**src/rtl/shift_sub_divider.sv**
```systemverilog
// Sequential restoring (shift-subtract) unsigned divider: one quotient bit per
// SHIFT/SUB(/RESTORE) pass, started by a start pulse, finished with a one-cycle done.
module shift_sub_divider #(
    parameter int WIDTH = 8
) (
    input  logic             clk,
    input  logic             rst,
    input  logic             start,
    input  logic [WIDTH-1:0] dividend,
    input  logic [WIDTH-1:0] divisor,
    output logic [WIDTH-1:0] quotient,
    output logic [WIDTH-1:0] remainder,
    output logic             busy,
    output logic             done,
    output logic             div_by_zero
);

    localparam int CW = $clog2(WIDTH + 1);

    typedef enum logic [2:0] {
        S_IDLE,
        S_SHIFT,
        S_SUB,
        S_RESTORE,
        S_DONE
    } state_t;

    state_t           r_state;
    state_t           w_state_next;
    logic [WIDTH:0]   r_a;
    logic [WIDTH:0]   w_a_next;
    logic [WIDTH-1:0] r_q;
    logic [WIDTH-1:0] w_q_next;
    logic [WIDTH-1:0] r_m;
    logic [WIDTH-1:0] w_m_next;
    logic [CW-1:0]    r_cnt;
    logic [CW-1:0]    w_cnt_next;
    logic             r_dbz;
    logic             w_dbz_next;

    logic [WIDTH:0]   w_diff;
    logic [WIDTH:0]   w_sum;

    // The extra MSB of the partial remainder acts as the sign of the trial subtraction.
    assign w_diff = r_a - {1'b0, r_m};
    assign w_sum  = r_a + {1'b0, r_m};

    always_ff @(posedge clk or posedge rst) begin
        if (rst) begin
            r_state <= S_IDLE;
            r_a     <= '0;
            r_q     <= '0;
            r_m     <= '0;
            r_cnt   <= '0;
            r_dbz   <= 1'b0;
        end else begin
            r_state <= w_state_next;
            r_a     <= w_a_next;
            r_q     <= w_q_next;
            r_m     <= w_m_next;
            r_cnt   <= w_cnt_next;
            r_dbz   <= w_dbz_next;
        end
    end

    always_comb begin
        w_state_next = r_state;
        w_a_next     = r_a;
        w_q_next     = r_q;
        w_m_next     = r_m;
        w_cnt_next   = r_cnt;
        w_dbz_next   = r_dbz;

        unique case (r_state)
            S_IDLE: begin
                if (start) begin
                    w_a_next   = '0;
                    w_q_next   = dividend;
                    w_m_next   = divisor;
                    w_cnt_next = CW'(WIDTH);
                    w_dbz_next = 1'b0;
                    if (divisor == '0) begin
                        // Divide-by-zero short-circuits straight to DONE with saturated quotient.
                        w_q_next     = '1;
                        w_a_next     = {1'b0, dividend};
                        w_dbz_next   = 1'b1;
                        w_state_next = S_DONE;
                    end else begin
                        w_state_next = S_SHIFT;
                    end
                end
            end

            S_SHIFT: begin
                {w_a_next, w_q_next} = {r_a[WIDTH-1:0], r_q, 1'b0};
                w_state_next         = S_SUB;
            end

            S_SUB: begin
                w_a_next   = w_diff;
                w_cnt_next = r_cnt - CW'(1);
                if (!w_diff[WIDTH]) begin
                    w_q_next     = {r_q[WIDTH-1:1], 1'b1};
                    w_state_next = (r_cnt == CW'(1)) ? S_DONE : S_SHIFT;
                end else begin
                    w_q_next     = {r_q[WIDTH-1:1], 1'b0};
                    w_state_next = S_RESTORE;
                end
            end

            S_RESTORE: begin
                w_a_next     = w_sum;
                w_state_next = (r_cnt == '0) ? S_DONE : S_SHIFT;
            end

            S_DONE: begin
                w_state_next = S_IDLE;
            end

            default: begin
                w_state_next = S_IDLE;
            end
        endcase
    end

    assign quotient    = r_q;
    assign remainder   = r_a[WIDTH-1:0];
    assign busy        = (r_state != S_IDLE);
    assign done        = (r_state == S_DONE);
    assign div_by_zero = r_dbz;

endmodule

```
**config.mk**
```make
export PLATFORM = asap7
export DESIGN_NAME = shift_sub_divider
export DESIGN_NICKNAME = d
export VERILOG_FILES = /design/src/rtl/shift_sub_divider.sv
export SDC_FILE = /design/constraint.sdc
export NUM_CORES = 1
export LEC_CHECK = 0
export BUFFER_PORTS_ARGS = -buffer_cell BUFx2_ASAP7_75t_R
export CORE_ASPECT_RATIO = 1.1
export CORE_UTILIZATION = 55
export CORNER = TC
export DETAILED_ROUTE_END_ITERATION = 8
export PLACE_DENSITY = 0.78
export SYNTH_ARGS = -nofsm -noshare
export SYNTH_HDL_FRONTEND = slang
export SYNTH_SLANG_ARGS = --single-unit
```
**constraint.sdc**
```tcl
# times in ps, capacitances in fF
create_clock -name clk -period 500 [get_ports clk]
set_input_delay 0 -clock clk [delete_from_list [all_inputs] [get_ports clk]]
set_output_delay 0 -clock clk [all_outputs]
set_load 2 [all_outputs]
```
**asap7_excerpts/config.mk**
```make
# Excerpt of asap7/config.mk
# The design's config.mk overrides what is set with ?=.
export DONT_USE_CELLS          = *x1p*_ASAP7* *xp*_ASAP7*
export DONT_USE_CELLS          += SDF* ICG*
export PLACE_DENSITY ?= 0.60
export MIN_ROUTING_LAYER       ?= M2
export MIN_CLK_ROUTING_LAYER   ?= M4
export MAX_ROUTING_LAYER       ?= M7
```
**asap7_excerpts/tech.lef**
```lef
# Excerpt of asap7/lef/asap7_tech_1x_201209.lef
LAYER M1
  TYPE ROUTING ;
  DIRECTION VERTICAL ;
  PITCH 0.036 ;
  WIDTH 0.018 ;
END M1
LAYER M2
  TYPE ROUTING ;
  DIRECTION HORIZONTAL ;
  WIDTH 0.018 ;
  PITCH 0.045 0.036 ;
END M2
LAYER M3
  TYPE ROUTING ;
  DIRECTION VERTICAL ;
  PITCH 0.036 ;
  WIDTH 0.018 ;
END M3
LAYER M4
  TYPE ROUTING ;
  DIRECTION HORIZONTAL ;
  PITCH 0.048 ;
  WIDTH 0.024 ;
END M4
LAYER M5
  TYPE ROUTING ;
  DIRECTION VERTICAL ;
  PITCH 0.048 ;
  WIDTH 0.024 ;
END M5
LAYER M6
  TYPE ROUTING ;
  DIRECTION HORIZONTAL ;
  PITCH 0.064 ;
  WIDTH 0.032 ;
END M6
LAYER M7
  TYPE ROUTING ;
  DIRECTION VERTICAL ;
  PITCH 0.064 ;
  WIDTH 0.032 ;
  TYPE ROUTING ;
  DIRECTION VERTICAL ;
END M7
# Excerpt of asap7/lef/asap7sc7p5t_28_R_1x_220121a.lef
SITE asap7sc7p5t
  CLASS CORE ;
  SIZE 0.054 BY 0.270 ;
END asap7sc7p5t
```
**asap7_excerpts/setRC.tcl**
```tcl
# Excerpt of asap7/setRC.tcl
# kohm/um and fF/um, for estimates until the routed wires are extracted.
set_layer_rc -layer M2 -resistance 4.62311E-02 -capacitance 1.84542E-01
set_layer_rc -layer M3 -resistance 3.63251E-02 -capacitance 1.53955E-01
set_layer_rc -layer M4 -resistance 2.03083E-02 -capacitance 1.89434E-01
set_layer_rc -layer M5 -resistance 1.93005E-02 -capacitance 1.71593E-01
set_layer_rc -layer M6 -resistance 1.18619E-02 -capacitance 1.76146E-01
set_layer_rc -layer M7 -resistance 1.25311E-02 -capacitance 1.47030E-01
set_wire_rc -signal -resistance 3.23151E-02 -capacitance 1.73323E-01
set_wire_rc -clock -resistance 5.13971E-02 -capacitance 1.44549E-01
```
**asap7_excerpts/cells.lib**
```liberty
/* An excerpt, not the whole library; the values are those that the flow read. It holds, for a
   selection of cell families, the type with the most total area after synthesis. It also covers
   part of the worst setup path after synthesis. Some of that path's arcs have their delay table,
   with only the index points near the path's slews and loads. Where several tables fit an arc's
   edges, the slowest sets its delay; tables that set no delay on this path are left out. Units and
   nominal conditions, the same in each file, are given once. Everything else is left out. */
/* asap7/lib/NLDM/asap7sc7p5t_AO_RVT_TT_nldm_211120.lib.gz */
library (asap7sc7p5t_AO_RVT_TT_nldm_211120) {
  delay_model : table_lookup;
  capacitive_load_unit (1,ff);
  leakage_power_unit : "1pW";
  time_unit : "1ps";
  voltage_unit : "1V";
  nom_temperature : 25;
  nom_voltage : 0.7;
  operating_conditions (PVT_0P7V_25C) {
    process : 1;
    temperature : 25;
    voltage : 0.7;
  }
  lu_table_template (delay_template_7x7_x1) {
    variable_1 : input_net_transition;
    variable_2 : total_output_net_capacitance;
  }
  cell (AO21x1_ASAP7_75t_R) {
    area : 0.08748;
    leakage_power () {
      value : 121.333;
    }
    pin (Y) {
      direction : output;
      function : "(A1 * A2) + (B)";
    }
    pin (A1) {
      direction : input;
      capacitance : 0.556025;
    }
    pin (A2) {
      direction : input;
      capacitance : 0.57002;
    }
    pin (B) {
      direction : input;
      capacitance : 0.570737;
    }
  }
  cell (AOI21x1_ASAP7_75t_R) {
    area : 0.11664;
    pin (Y) {
      direction : output;
      function : "(!A1 * !B) + (!A2 * !B)";
      timing () {
        related_pin : "A2";
        timing_sense : negative_unate;
        timing_type : combinational;
        cell_fall (delay_template_7x7_x1) {
          index_1 ("10, 20, 40");
          index_2 ("0.36, 0.72");
          values ( \
            "7.90629, 9.02455", \
            "9.68339, 10.9649", \
            "12.2613, 13.8808" \
          );
        }
      }
    }
    pin (A1) {
      direction : input;
      capacitance : 1.11252;
    }
    pin (A2) {
      direction : input;
      capacitance : 0.963289;
    }
    pin (B) {
      direction : input;
      capacitance : 1.13437;
    }
  }
}
/* asap7/lib/NLDM/asap7sc7p5t_INVBUF_RVT_TT_nldm_220122.lib.gz */
library (asap7sc7p5t_INVBUF_RVT_TT_nldm_211120) {
  lu_table_template (delay_template_7x7_x1) {
    variable_1 : input_net_transition;
    variable_2 : total_output_net_capacitance;
  }
  cell (BUFx2_ASAP7_75t_R) {
    area : 0.0729;
    leakage_power () {
      value : 136.426;
    }
    pin (Y) {
      direction : output;
      function : "A";
    }
    pin (A) {
      direction : input;
      capacitance : 0.534279;
    }
  }
  cell (INVx1_ASAP7_75t_R) {
    area : 0.04374;
    pin (Y) {
      direction : output;
      function : "!A";
      timing () {
        related_pin : "A";
        timing_sense : negative_unate;
        timing_type : combinational;
        cell_rise (delay_template_7x7_x1) {
          index_1 ("5, 10, 20, 40");
          index_2 ("0.72, 1.44, 2.88");
          values ( \
            "6.90715, 9.84125, 15.5755", \
            "8.69936, 11.6159, 17.3129", \
            "11.5932, 15.2686, 21.1646", \
            "15.6899, 20.6986, 28.2361" \
          );
        }
      }
    }
    pin (A) {
      direction : input;
      capacitance : 0.619928;
    }
  }
}
/* asap7/lib/NLDM/asap7sc7p5t_OA_RVT_TT_nldm_211120.lib.gz */
library (asap7sc7p5t_OA_RVT_TT_nldm_211120) {
  lu_table_template (delay_template_7x7_x1) {
    variable_1 : input_net_transition;
    variable_2 : total_output_net_capacitance;
  }
  cell (OA221x2_ASAP7_75t_R) {
    area : 0.23328;
    pin (Y) {
      direction : output;
      function : "(A1 * B1 * C) + (A1 * B2 * C) + (A2 * B1 * C) + (A2 * B2 * C)";
      timing () {
        related_pin : "B2";
        timing_sense : positive_unate;
        timing_type : combinational;
        when : "(A1 * !A2 * !B1 * C)";
        cell_fall (delay_template_7x7_x1) {
          index_1 ("10, 20");
          index_2 ("1.44, 2.88, 5.76");
          values ( \
            "33.2844, 37.223, 43.5276", \
            "36.1546, 40.0827, 46.3797" \
          );
        }
      }
    }
    pin (A1) {
      direction : input;
      capacitance : 0.866054;
    }
    pin (A2) {
      direction : input;
      capacitance : 0.928107;
    }
    pin (B1) {
      direction : input;
      capacitance : 0.847594;
    }
    pin (B2) {
      direction : input;
      capacitance : 0.912555;
    }
    pin (C) {
      direction : input;
      capacitance : 0.898124;
    }
  }
  cell (OAI21x1_ASAP7_75t_R) {
    area : 0.11664;
    leakage_power () {
      value : 140.085;
    }
    pin (Y) {
      direction : output;
      function : "(!A1 * !A2) + (!B)";
    }
    pin (A1) {
      direction : input;
      capacitance : 1.1124;
    }
    pin (A2) {
      direction : input;
      capacitance : 0.952497;
    }
    pin (B) {
      direction : input;
      capacitance : 1.25069;
    }
  }
}
/* asap7/lib/NLDM/asap7sc7p5t_SEQ_RVT_TT_nldm_220123.lib */
library (asap7sc7p5t_SEQ_RVT_TT_nldm_220123) {
  lu_table_template (delay_template_7x7) {
    variable_1 : input_net_transition;
    variable_2 : total_output_net_capacitance;
  }
  cell (DFFASRHQNx1_ASAP7_75t_R) {
    area : 0.37908;
    leakage_power () {
      value : 288.555;
    }
    pin (QN) {
      direction : output;
      function : "IQN";
      timing () {
        related_pin : "CLK";
        timing_sense : non_unate;
        timing_type : rising_edge;
        cell_fall (delay_template_7x7) {
          index_1 ("5, 10");
          index_2 ("1.44, 2.88");
          values ( \
            "58.133, 67.2161", \
            "59.8579, 68.9454" \
          );
        }
      }
    }
    pin (CLK) {
      direction : input;
      capacitance : 0.462899;
    }
    pin (D) {
      direction : input;
      capacitance : 0.561679;
    }
    pin (RESETN) {
      direction : input;
      capacitance : 0.73979;
    }
    pin (SETN) {
      direction : input;
      capacitance : 1.07945;
    }
    ff (IQN,IQNN) {
      clear : "!SETN";
      clocked_on : "CLK";
      next_state : "!D";
      preset : "!RESETN";
    }
  }
}
/* asap7/lib/NLDM/asap7sc7p5t_SIMPLE_RVT_TT_nldm_211120.lib.gz */
library (asap7sc7p5t_SIMPLE_RVT_TT_nldm_211120) {
  lu_table_template (delay_template_7x7_x1) {
    variable_1 : input_net_transition;
    variable_2 : total_output_net_capacitance;
  }
  cell (FAx1_ASAP7_75t_R) {
    area : 0.20412;
    pin (CON) {
      direction : output;
      function : "(!A * !B) + (!A * !CI) + (!B * !CI)";
      timing () {
        related_pin : "CI";
        timing_sense : negative_unate;
        timing_type : combinational;
        when : "(A * !B)";
        cell_fall (delay_template_7x7_x1) {
          index_1 ("10, 20");
          index_2 ("0.72, 1.44, 2.88, 5.76");
          values ( \
            "15.781, 20.0678, 28.4641, 45.1133", \
            "18.8853, 23.1991, 31.6901, 48.2413" \
          );
        }
      }
    }
    pin (SN) {
      direction : output;
      function : "(A * B * !CI) + (A * !B * CI) + (!A * B * CI) + (!A * !B * !CI)";
    }
    pin (A) {
      direction : input;
      capacitance : 1.82696;
    }
    pin (B) {
      direction : input;
      capacitance : 1.99671;
    }
    pin (CI) {
      direction : input;
      capacitance : 1.49446;
    }
  }
  cell (NAND2x1_ASAP7_75t_R) {
    area : 0.08748;
    pin (Y) {
      direction : output;
      function : "(!A) + (!B)";
      timing () {
        related_pin : "A";
        timing_sense : negative_unate;
        timing_type : combinational;
        cell_rise (delay_template_7x7_x1) {
          index_1 ("5, 10, 20");
          index_2 ("0.72, 1.44");
          values ( \
            "10.3771, 13.3413", \
            "12.0925, 15.154", \
            "15.7507, 18.7545" \
          );
        }
      }
    }
    pin (A) {
      direction : input;
      capacitance : 0.990183;
    }
    pin (B) {
      direction : input;
      capacitance : 0.990331;
    }
  }
  cell (OR4x1_ASAP7_75t_R) {
    area : 0.10206;
    pin (Y) {
      direction : output;
      function : "(A) + (B) + (C) + (D)";
      timing () {
        related_pin : "D";
        timing_sense : positive_unate;
        timing_type : combinational;
        cell_fall (delay_template_7x7_x1) {
          index_1 ("10, 20");
          index_2 ("0.72, 1.44");
          values ( \
            "37.6846, 41.7428", \
            "39.549, 43.6281" \
          );
        }
      }
    }
    pin (A) {
      direction : input;
      capacitance : 0.596175;
    }
    pin (B) {
      direction : input;
      capacitance : 0.551855;
    }
    pin (C) {
      direction : input;
      capacitance : 0.547777;
    }
    pin (D) {
      direction : input;
      capacitance : 0.567232;
    }
  }
  cell (XNOR2x2_ASAP7_75t_R) {
    area : 0.16038;
    leakage_power () {
      value : 236.537;
    }
    pin (Y) {
      direction : output;
      function : "(A * B) + (!A * !B)";
    }
    pin (A) {
      direction : input;
      capacitance : 0.972655;
    }
    pin (B) {
      direction : input;
      capacitance : 0.940348;
    }
  }
}
```
# After elaboration in Yosys (flattened, before gate mapping)
# Cells that the tools add are included.
# word_totals
inputBits	19
wordCells	46
ff_bits	33
out_inout_bits	19
# op_classes
bitwise	1
reduce_logical	13
muxes	16
n_eq_ne	6
add_sub_neg	3
# ops
operator	n
$pmux W9 S4	1
$mux W8	3
$pmux W8 S3	1
$mux W3	5
$pmux W3 S4	1
$add A9 B8 Y9	1
$mux W9	1
$sub A9 B8 Y9	1
$logic_not A8 Y1	1
$pmux W4 S2	1
$reduce_and A2 Y1	4
$eq A3 B2 Y1 const B	2
$reduce_bool A3 Y1	2
$eq A4 B1 Y1 const B	1
$logic_not A4 Y1	1
$mux W4	1
$reduce_bool A2 Y1	2
$reduce_bool A4 Y1	1
$sub A4 B1 Y4 const B	1
$eq A3 B1 Y1 const B	1
$eq A3 B3 Y1 const B	1
$logic_not A3 Y1	1
$reduce_and A3 Y1	1
$mux W1	2
other kinds (2)	2

# Logic depth before layout (Yosys ltp)
# logic_depth
ltp_word	4
depth_mapped	11
ltp_nobuf	11

# Least setup slack after synthesis
# Ideal clock, no wire load.
# synth_path
path_type	reg-to-reg
start	register r_a[0]
end	register r_a[8]
path_stages_with_launch	12
arrival_ps	349.9
setup_time_ps	8.5
n_path_buf	0
synth_period_minus_slack_ps	358.4
required_time_ps	491.5
path_slack_ps	141.6
path_cell_list	DFFASRHQNx1 OR2x2 INVx1 FAx1 MAJx2 OA221x2 OR2x2 MAJx2 MAJx2 NAND2x1 AOI21x1 OR4x1
# synth_between
elab_chain_cells	2
elab_cells_between_ends	3
cone_classes	2 x add/sub; 1 x mux
# synth_rtl
item	line	text
start: declaration	30	logic [WIDTH:0] r_a;
start signal: assignment	58	r_a <= w_a_next;
$add A9 B8 Y9 / $sub A9 B8 Y9 (equally long branches)	46, 45	
$pmux W9 S4 *	74	unique case (r_state)
# Mark *: on every way between the ends. The rest lies on a longest branch, timed or not.
# A chain may end at the register's enable or synchronous reset.

# Worst setup path in the final report
# Ends and elaborated chain as after synthesis.

# The excerpt's cells in the synthesized netlist
# synth_cells_by_type
cell	n	total_area_um2
DFFASRHQNx1	33	12.510
AO21x1	29	2.537
OAI21x1	17	1.983
XNOR2x2	11	1.764
BUFx2	22	1.604
NAND2x1	16	1.400
INVx1	30	1.312
AOI21x1	6	0.700
OR4x1	3	0.306
OA221x2	1	0.233
FAx1	1	0.204
other types (23)	113	12.801
all cells	282	37.354

# Cell delays on the worst setup path before layout
# Ideal clock, no wire load.
# synth_path_start
path_type	reg-to-reg
launch_clk_at_ps	0.0
# synth_path_arcs
cell	pins	edge_in_out	input_transition_ps	fanout	load_fF	cell_delay_ps
DFFASRHQNx1	CLK->QN	rise->fall	0.0	4	2.87	65.4
OR2x2	B->Y	fall->fall	38.1	2	1.58	33.0
INVx1	A->Y	fall->rise	12.4	1	1.49	12.7
FAx1	CI->CON	rise->fall	16.5	2	1.92	24.9
MAJx2	C->Y	fall->fall	38.9	2	1.48	36.6
OA221x2	B2->Y	fall->fall	13.0	1	0.51	31.6
OR2x2	A->Y	fall->fall	10.5	2	1.92	26.0
MAJx2	C->Y	fall->fall	12.8	1	0.96	28.4
MAJx2	C->Y	fall->fall	11.5	2	1.57	29.5
NAND2x1	A->Y	fall->rise	13.4	1	0.96	14.3
AOI21x1	A2->Y	rise->fall	16.7	1	0.57	9.8
OR4x1	D->Y	fall->fall	14.6	1	0.56	37.6
# synth_path_end
arrival_ps	349.9
required_time_ps	491.5
path_slack_ps	141.6

==> summary.txt <==
==================================================================================
Status                                                                finished clean
Number of pins with negative max-slew slack in the final report                  0
Number of antenna cells inserted                                                 0
Number of instances in the placed design                                       390
Clock Power Share                                                             7.4%
Wire length of the first global-routing pass                               1290 um
Final critical-path share of the clock period                                75.6%
Share of Yosys cell area claimed by the top area cell type                   33.5%
Maximum number of pins on one net before global-route repair                    34
Maximum operating frequency                                               2.65 GHz
Placed wire-length estimate                                                 570 um
Synth cell types                                                                34
DRC violation count after routing                                                0
DRT Wirelength                                                              818 um
Global Route Usage Sum                                                       9.71%
Sort of element at the end of the critical path                               flop
M3 Routed Length                                                            425 um
CTS tree                                                                      done
Clock H-tree levels                                                              2
Cell types occupying the most area after synthesis                    DFFASRHQNx1 (33%), AO21x1 (6.8%), OAI21x1 (5.3%), OA21x2 (5.2%), XNOR2x2 (4.7%)
Clk pin slew, worst setup/hold paths                                         33 ps
Y dimension of the die                                                     10.6 um
Final global-route overflow total                                                0
Final Hold Viols                                                                 0
Post-Syn Area                                                            37.4 um^2
Min Clock Period, post-route                                                378 ps
Total of max-cap violations                                                      0
Maximum clock path buffer count                                                  2
CP startpoint kind                                                            flop
RSZ-0062 raised after global routing                                         false
Clock latency of the later-clocked register in the worst-skew pair           53 ps
Floorplan Core Area                                                      65.5 um^2
Number of buffers inserted by post-CTS setup repair                              0
Die Span X                                                                 9.86 um
Number of gates resized after cts                                                0
Clock Root Buffer                                                            BUFx2
Critical Setup Path Class                                                  reg2reg
Final-layout setup total negative slack                                       0 ps
I/O Buffers                                                                     37
Critical Path AT                                                            428 ps
Cell-internal power                                                         441 uW
Switching Power                                                             315 uW
Most common cell in the synthesized netlist                            DFFASRHQNx1
Maximum VDD drop                                                           3.99 mV
GP Congestion                                                                0.604
Setup violations, final                                                          0
Footprint of the multi-input gates                                       21.3 um^2
Post-synth top area cell                                               DFFASRHQNx1
Number of primary I/O pins                                                      38
Post-detailed-route via-to-cell ratio                                         6.61
Warnings, synthesis                                                              1
Floorplan die area                                                        105 um^2
Post-detailed-route count of antenna-violating nets                              0
Site Rows                                                                       31
M4 WL                                                                        70 um
Average cell area after synthesis                                       0.132 um^2
Seq. cell area                                                           12.5 um^2
Number of fill cells                                                           361
Via count                                                                     2893
Worst endpoint required time                                                550 ps
Clock Sink Count                                                                33
Final nets                                                                     395
Tightest Hold Check Type                                                    in2reg
Cells after synthesis                                                          282
Final cell count without fillers                                               438
Initial detailed-routing violation count                                        78
Cell types with the highest counts after synthesis                    DFFASRHQNx1 (33), INVx1 (30), AO21x1 (29)
Pleak                                                                    0.0309 uW
Register share of total power                                                24.7%
Share of final-layout standard cells stronger than drive strength 1          44.7%
DR pass1 iterations                                                              4
Async set-or-reset flop fraction in the synthesized netlist                   100%
Wire length on M2                                                           294 um
Post-synthesis register bit count                                               33
Starting utilization of the core area                                        57.0%
Main flop type after synthesis                                         DFFASRHQNx1
Layout Area Growth over Synthesis                                            21.2%
Sw frac                                                                      41.7%
Hold_buf cts                                                                    34
Worst rel slew slack                                                         52.7%
Via count of the first global-routing pass                                    2683
Number of buffers created by CTS                                                 5
Clock skew                                                                 5.60 ps
Transition time at the pin with the least slew margin                       151 ps
Share of power burned in combinational logic                                 67.9%
Share of the yosys chip area belonging to registers                          33.5%
Routed len/inst                                                            1.87 um
Critical path peak fanout                                                        4
Pwr Density                                                           16700 mW/mm^2
==================================================================================
[through the flow]
step           setup WS [ps]  util (%)  hold slack (ps)  power [uW]  instance area (um^2)
6_report                 122      69.1             2.64         756                  45.3
5_1_grt                  109      69.1            0.679         782                  45.3
4_1_cts                  120      68.4           0.0364         752                  44.8
3_5_place_dp             126      63.3             25.7         689                  41.5
3_3_place_gp             132      63.3             25.5         685                  41.5
2_1_floorplan            142         -             5.87         645                  38.8
[worst paths after layout]
check                                          end  slack, ps  cells after the start               startpoint
setup reg to reg                r_a[8]$_DFFE_PP0P_        122                     11       r_a[0]$_DFFE_PP0P_
setup / recovery                r_a[8]$_DFFE_PP0P_        122                     11       r_a[0]$_DFFE_PP0P_
min in group asynchronous  quotient[0]$_DFFE_PP0P_         12                      5                      rst
hold / removal             quotient[7]$_DFFE_PP0P_          3                      5              dividend[7]
max in group asynchronous       r_m[7]$_DFFE_PP0P_        455                      5                      rst
hold reg to reg            quotient[0]$_DFFE_PP0P_         57                      1  quotient[0]$_DFFE_PP0P_
[sequential cells by signal, summed over array words and instances, names as in the netlist]
register and flops:
r_a 9, div_by_zero 1, r_cnt 4, r_state 3, r_m 8, quotient 8
[worst max-delay path, stage by stage, from the launching register on]
cell and delay (ps):
DFFASRHQNx1 77, OR2x2 34, INVx1 13, FAx1 27, MAJx2 38, OA221x2 33, OR2x2 28, MAJx2 29
MAJx2 30, NAND2x1 15, AOI21x1 12, OR4x1 39
[layout by cell type, fill, tap and decap left out, drive strengths merged, types with 3 or more instances in the layout]
cell type and count:
OA22 6, OR2 8, MAJ 9, OR3 4, NAND2 16, NOR2 7, AO21 29, AOI21 6
OR4 3, TIEHI 33, INV 35, OA21 19, AO32 5, OAI21 17, XNOR2 11, BUF 86
AND2 12, AND3 6, DFFASRHQN 33, XOR2 9, AO22 5, AO221 8
[area by class of cell]
| class | instances | share of cell area [%] |
|---|---|---|
| timing repair buffer | 78 | 12.6 |
| tie | 33 | 3.19 |
| inverter | 35 | 3.67 |
| clock buffer | 8 | 1.87 |
| tap | 62 | 3.99 |
| multi-input combinational | 189 | 47.1 |
| sequential | 33 | 27.6 |
[logic make-up after synthesis]
group	Yosys count	synth area share (%)
DFF	33	33.5
other	1	0.117
xor gates and xnor gates	20	8.59
AOI/OAI and AO/OA	102	30.9
buffers and inverters	59	9.37
and+or+nand+nor	57	13.8
adders and majority gates	10	3.71
[per-layer routing]
metal	GRT usage (%)	part of all wire, %	vias to the layer above
M1	-	-	1110
M7	0	0	-
M5	2.66	3.3	0
M2	21.3	36	1595
M3	20.9	52	156
M6	0	0	0
M4	2.03	8.6	32
[power groups by stage]
stage | logic (uW) | registers (uW) | clock network [uW]
floorplan | 482 | 163 | 0
detailed placement | 501 | 189 | 0
global placement | 497 | 188 | 0
global route | 532 | 191 | 59.4
finish | 513 | 186 | 56.3
CTS | 510 | 186 | 56.4
Power figures use the tool's default switching activity.
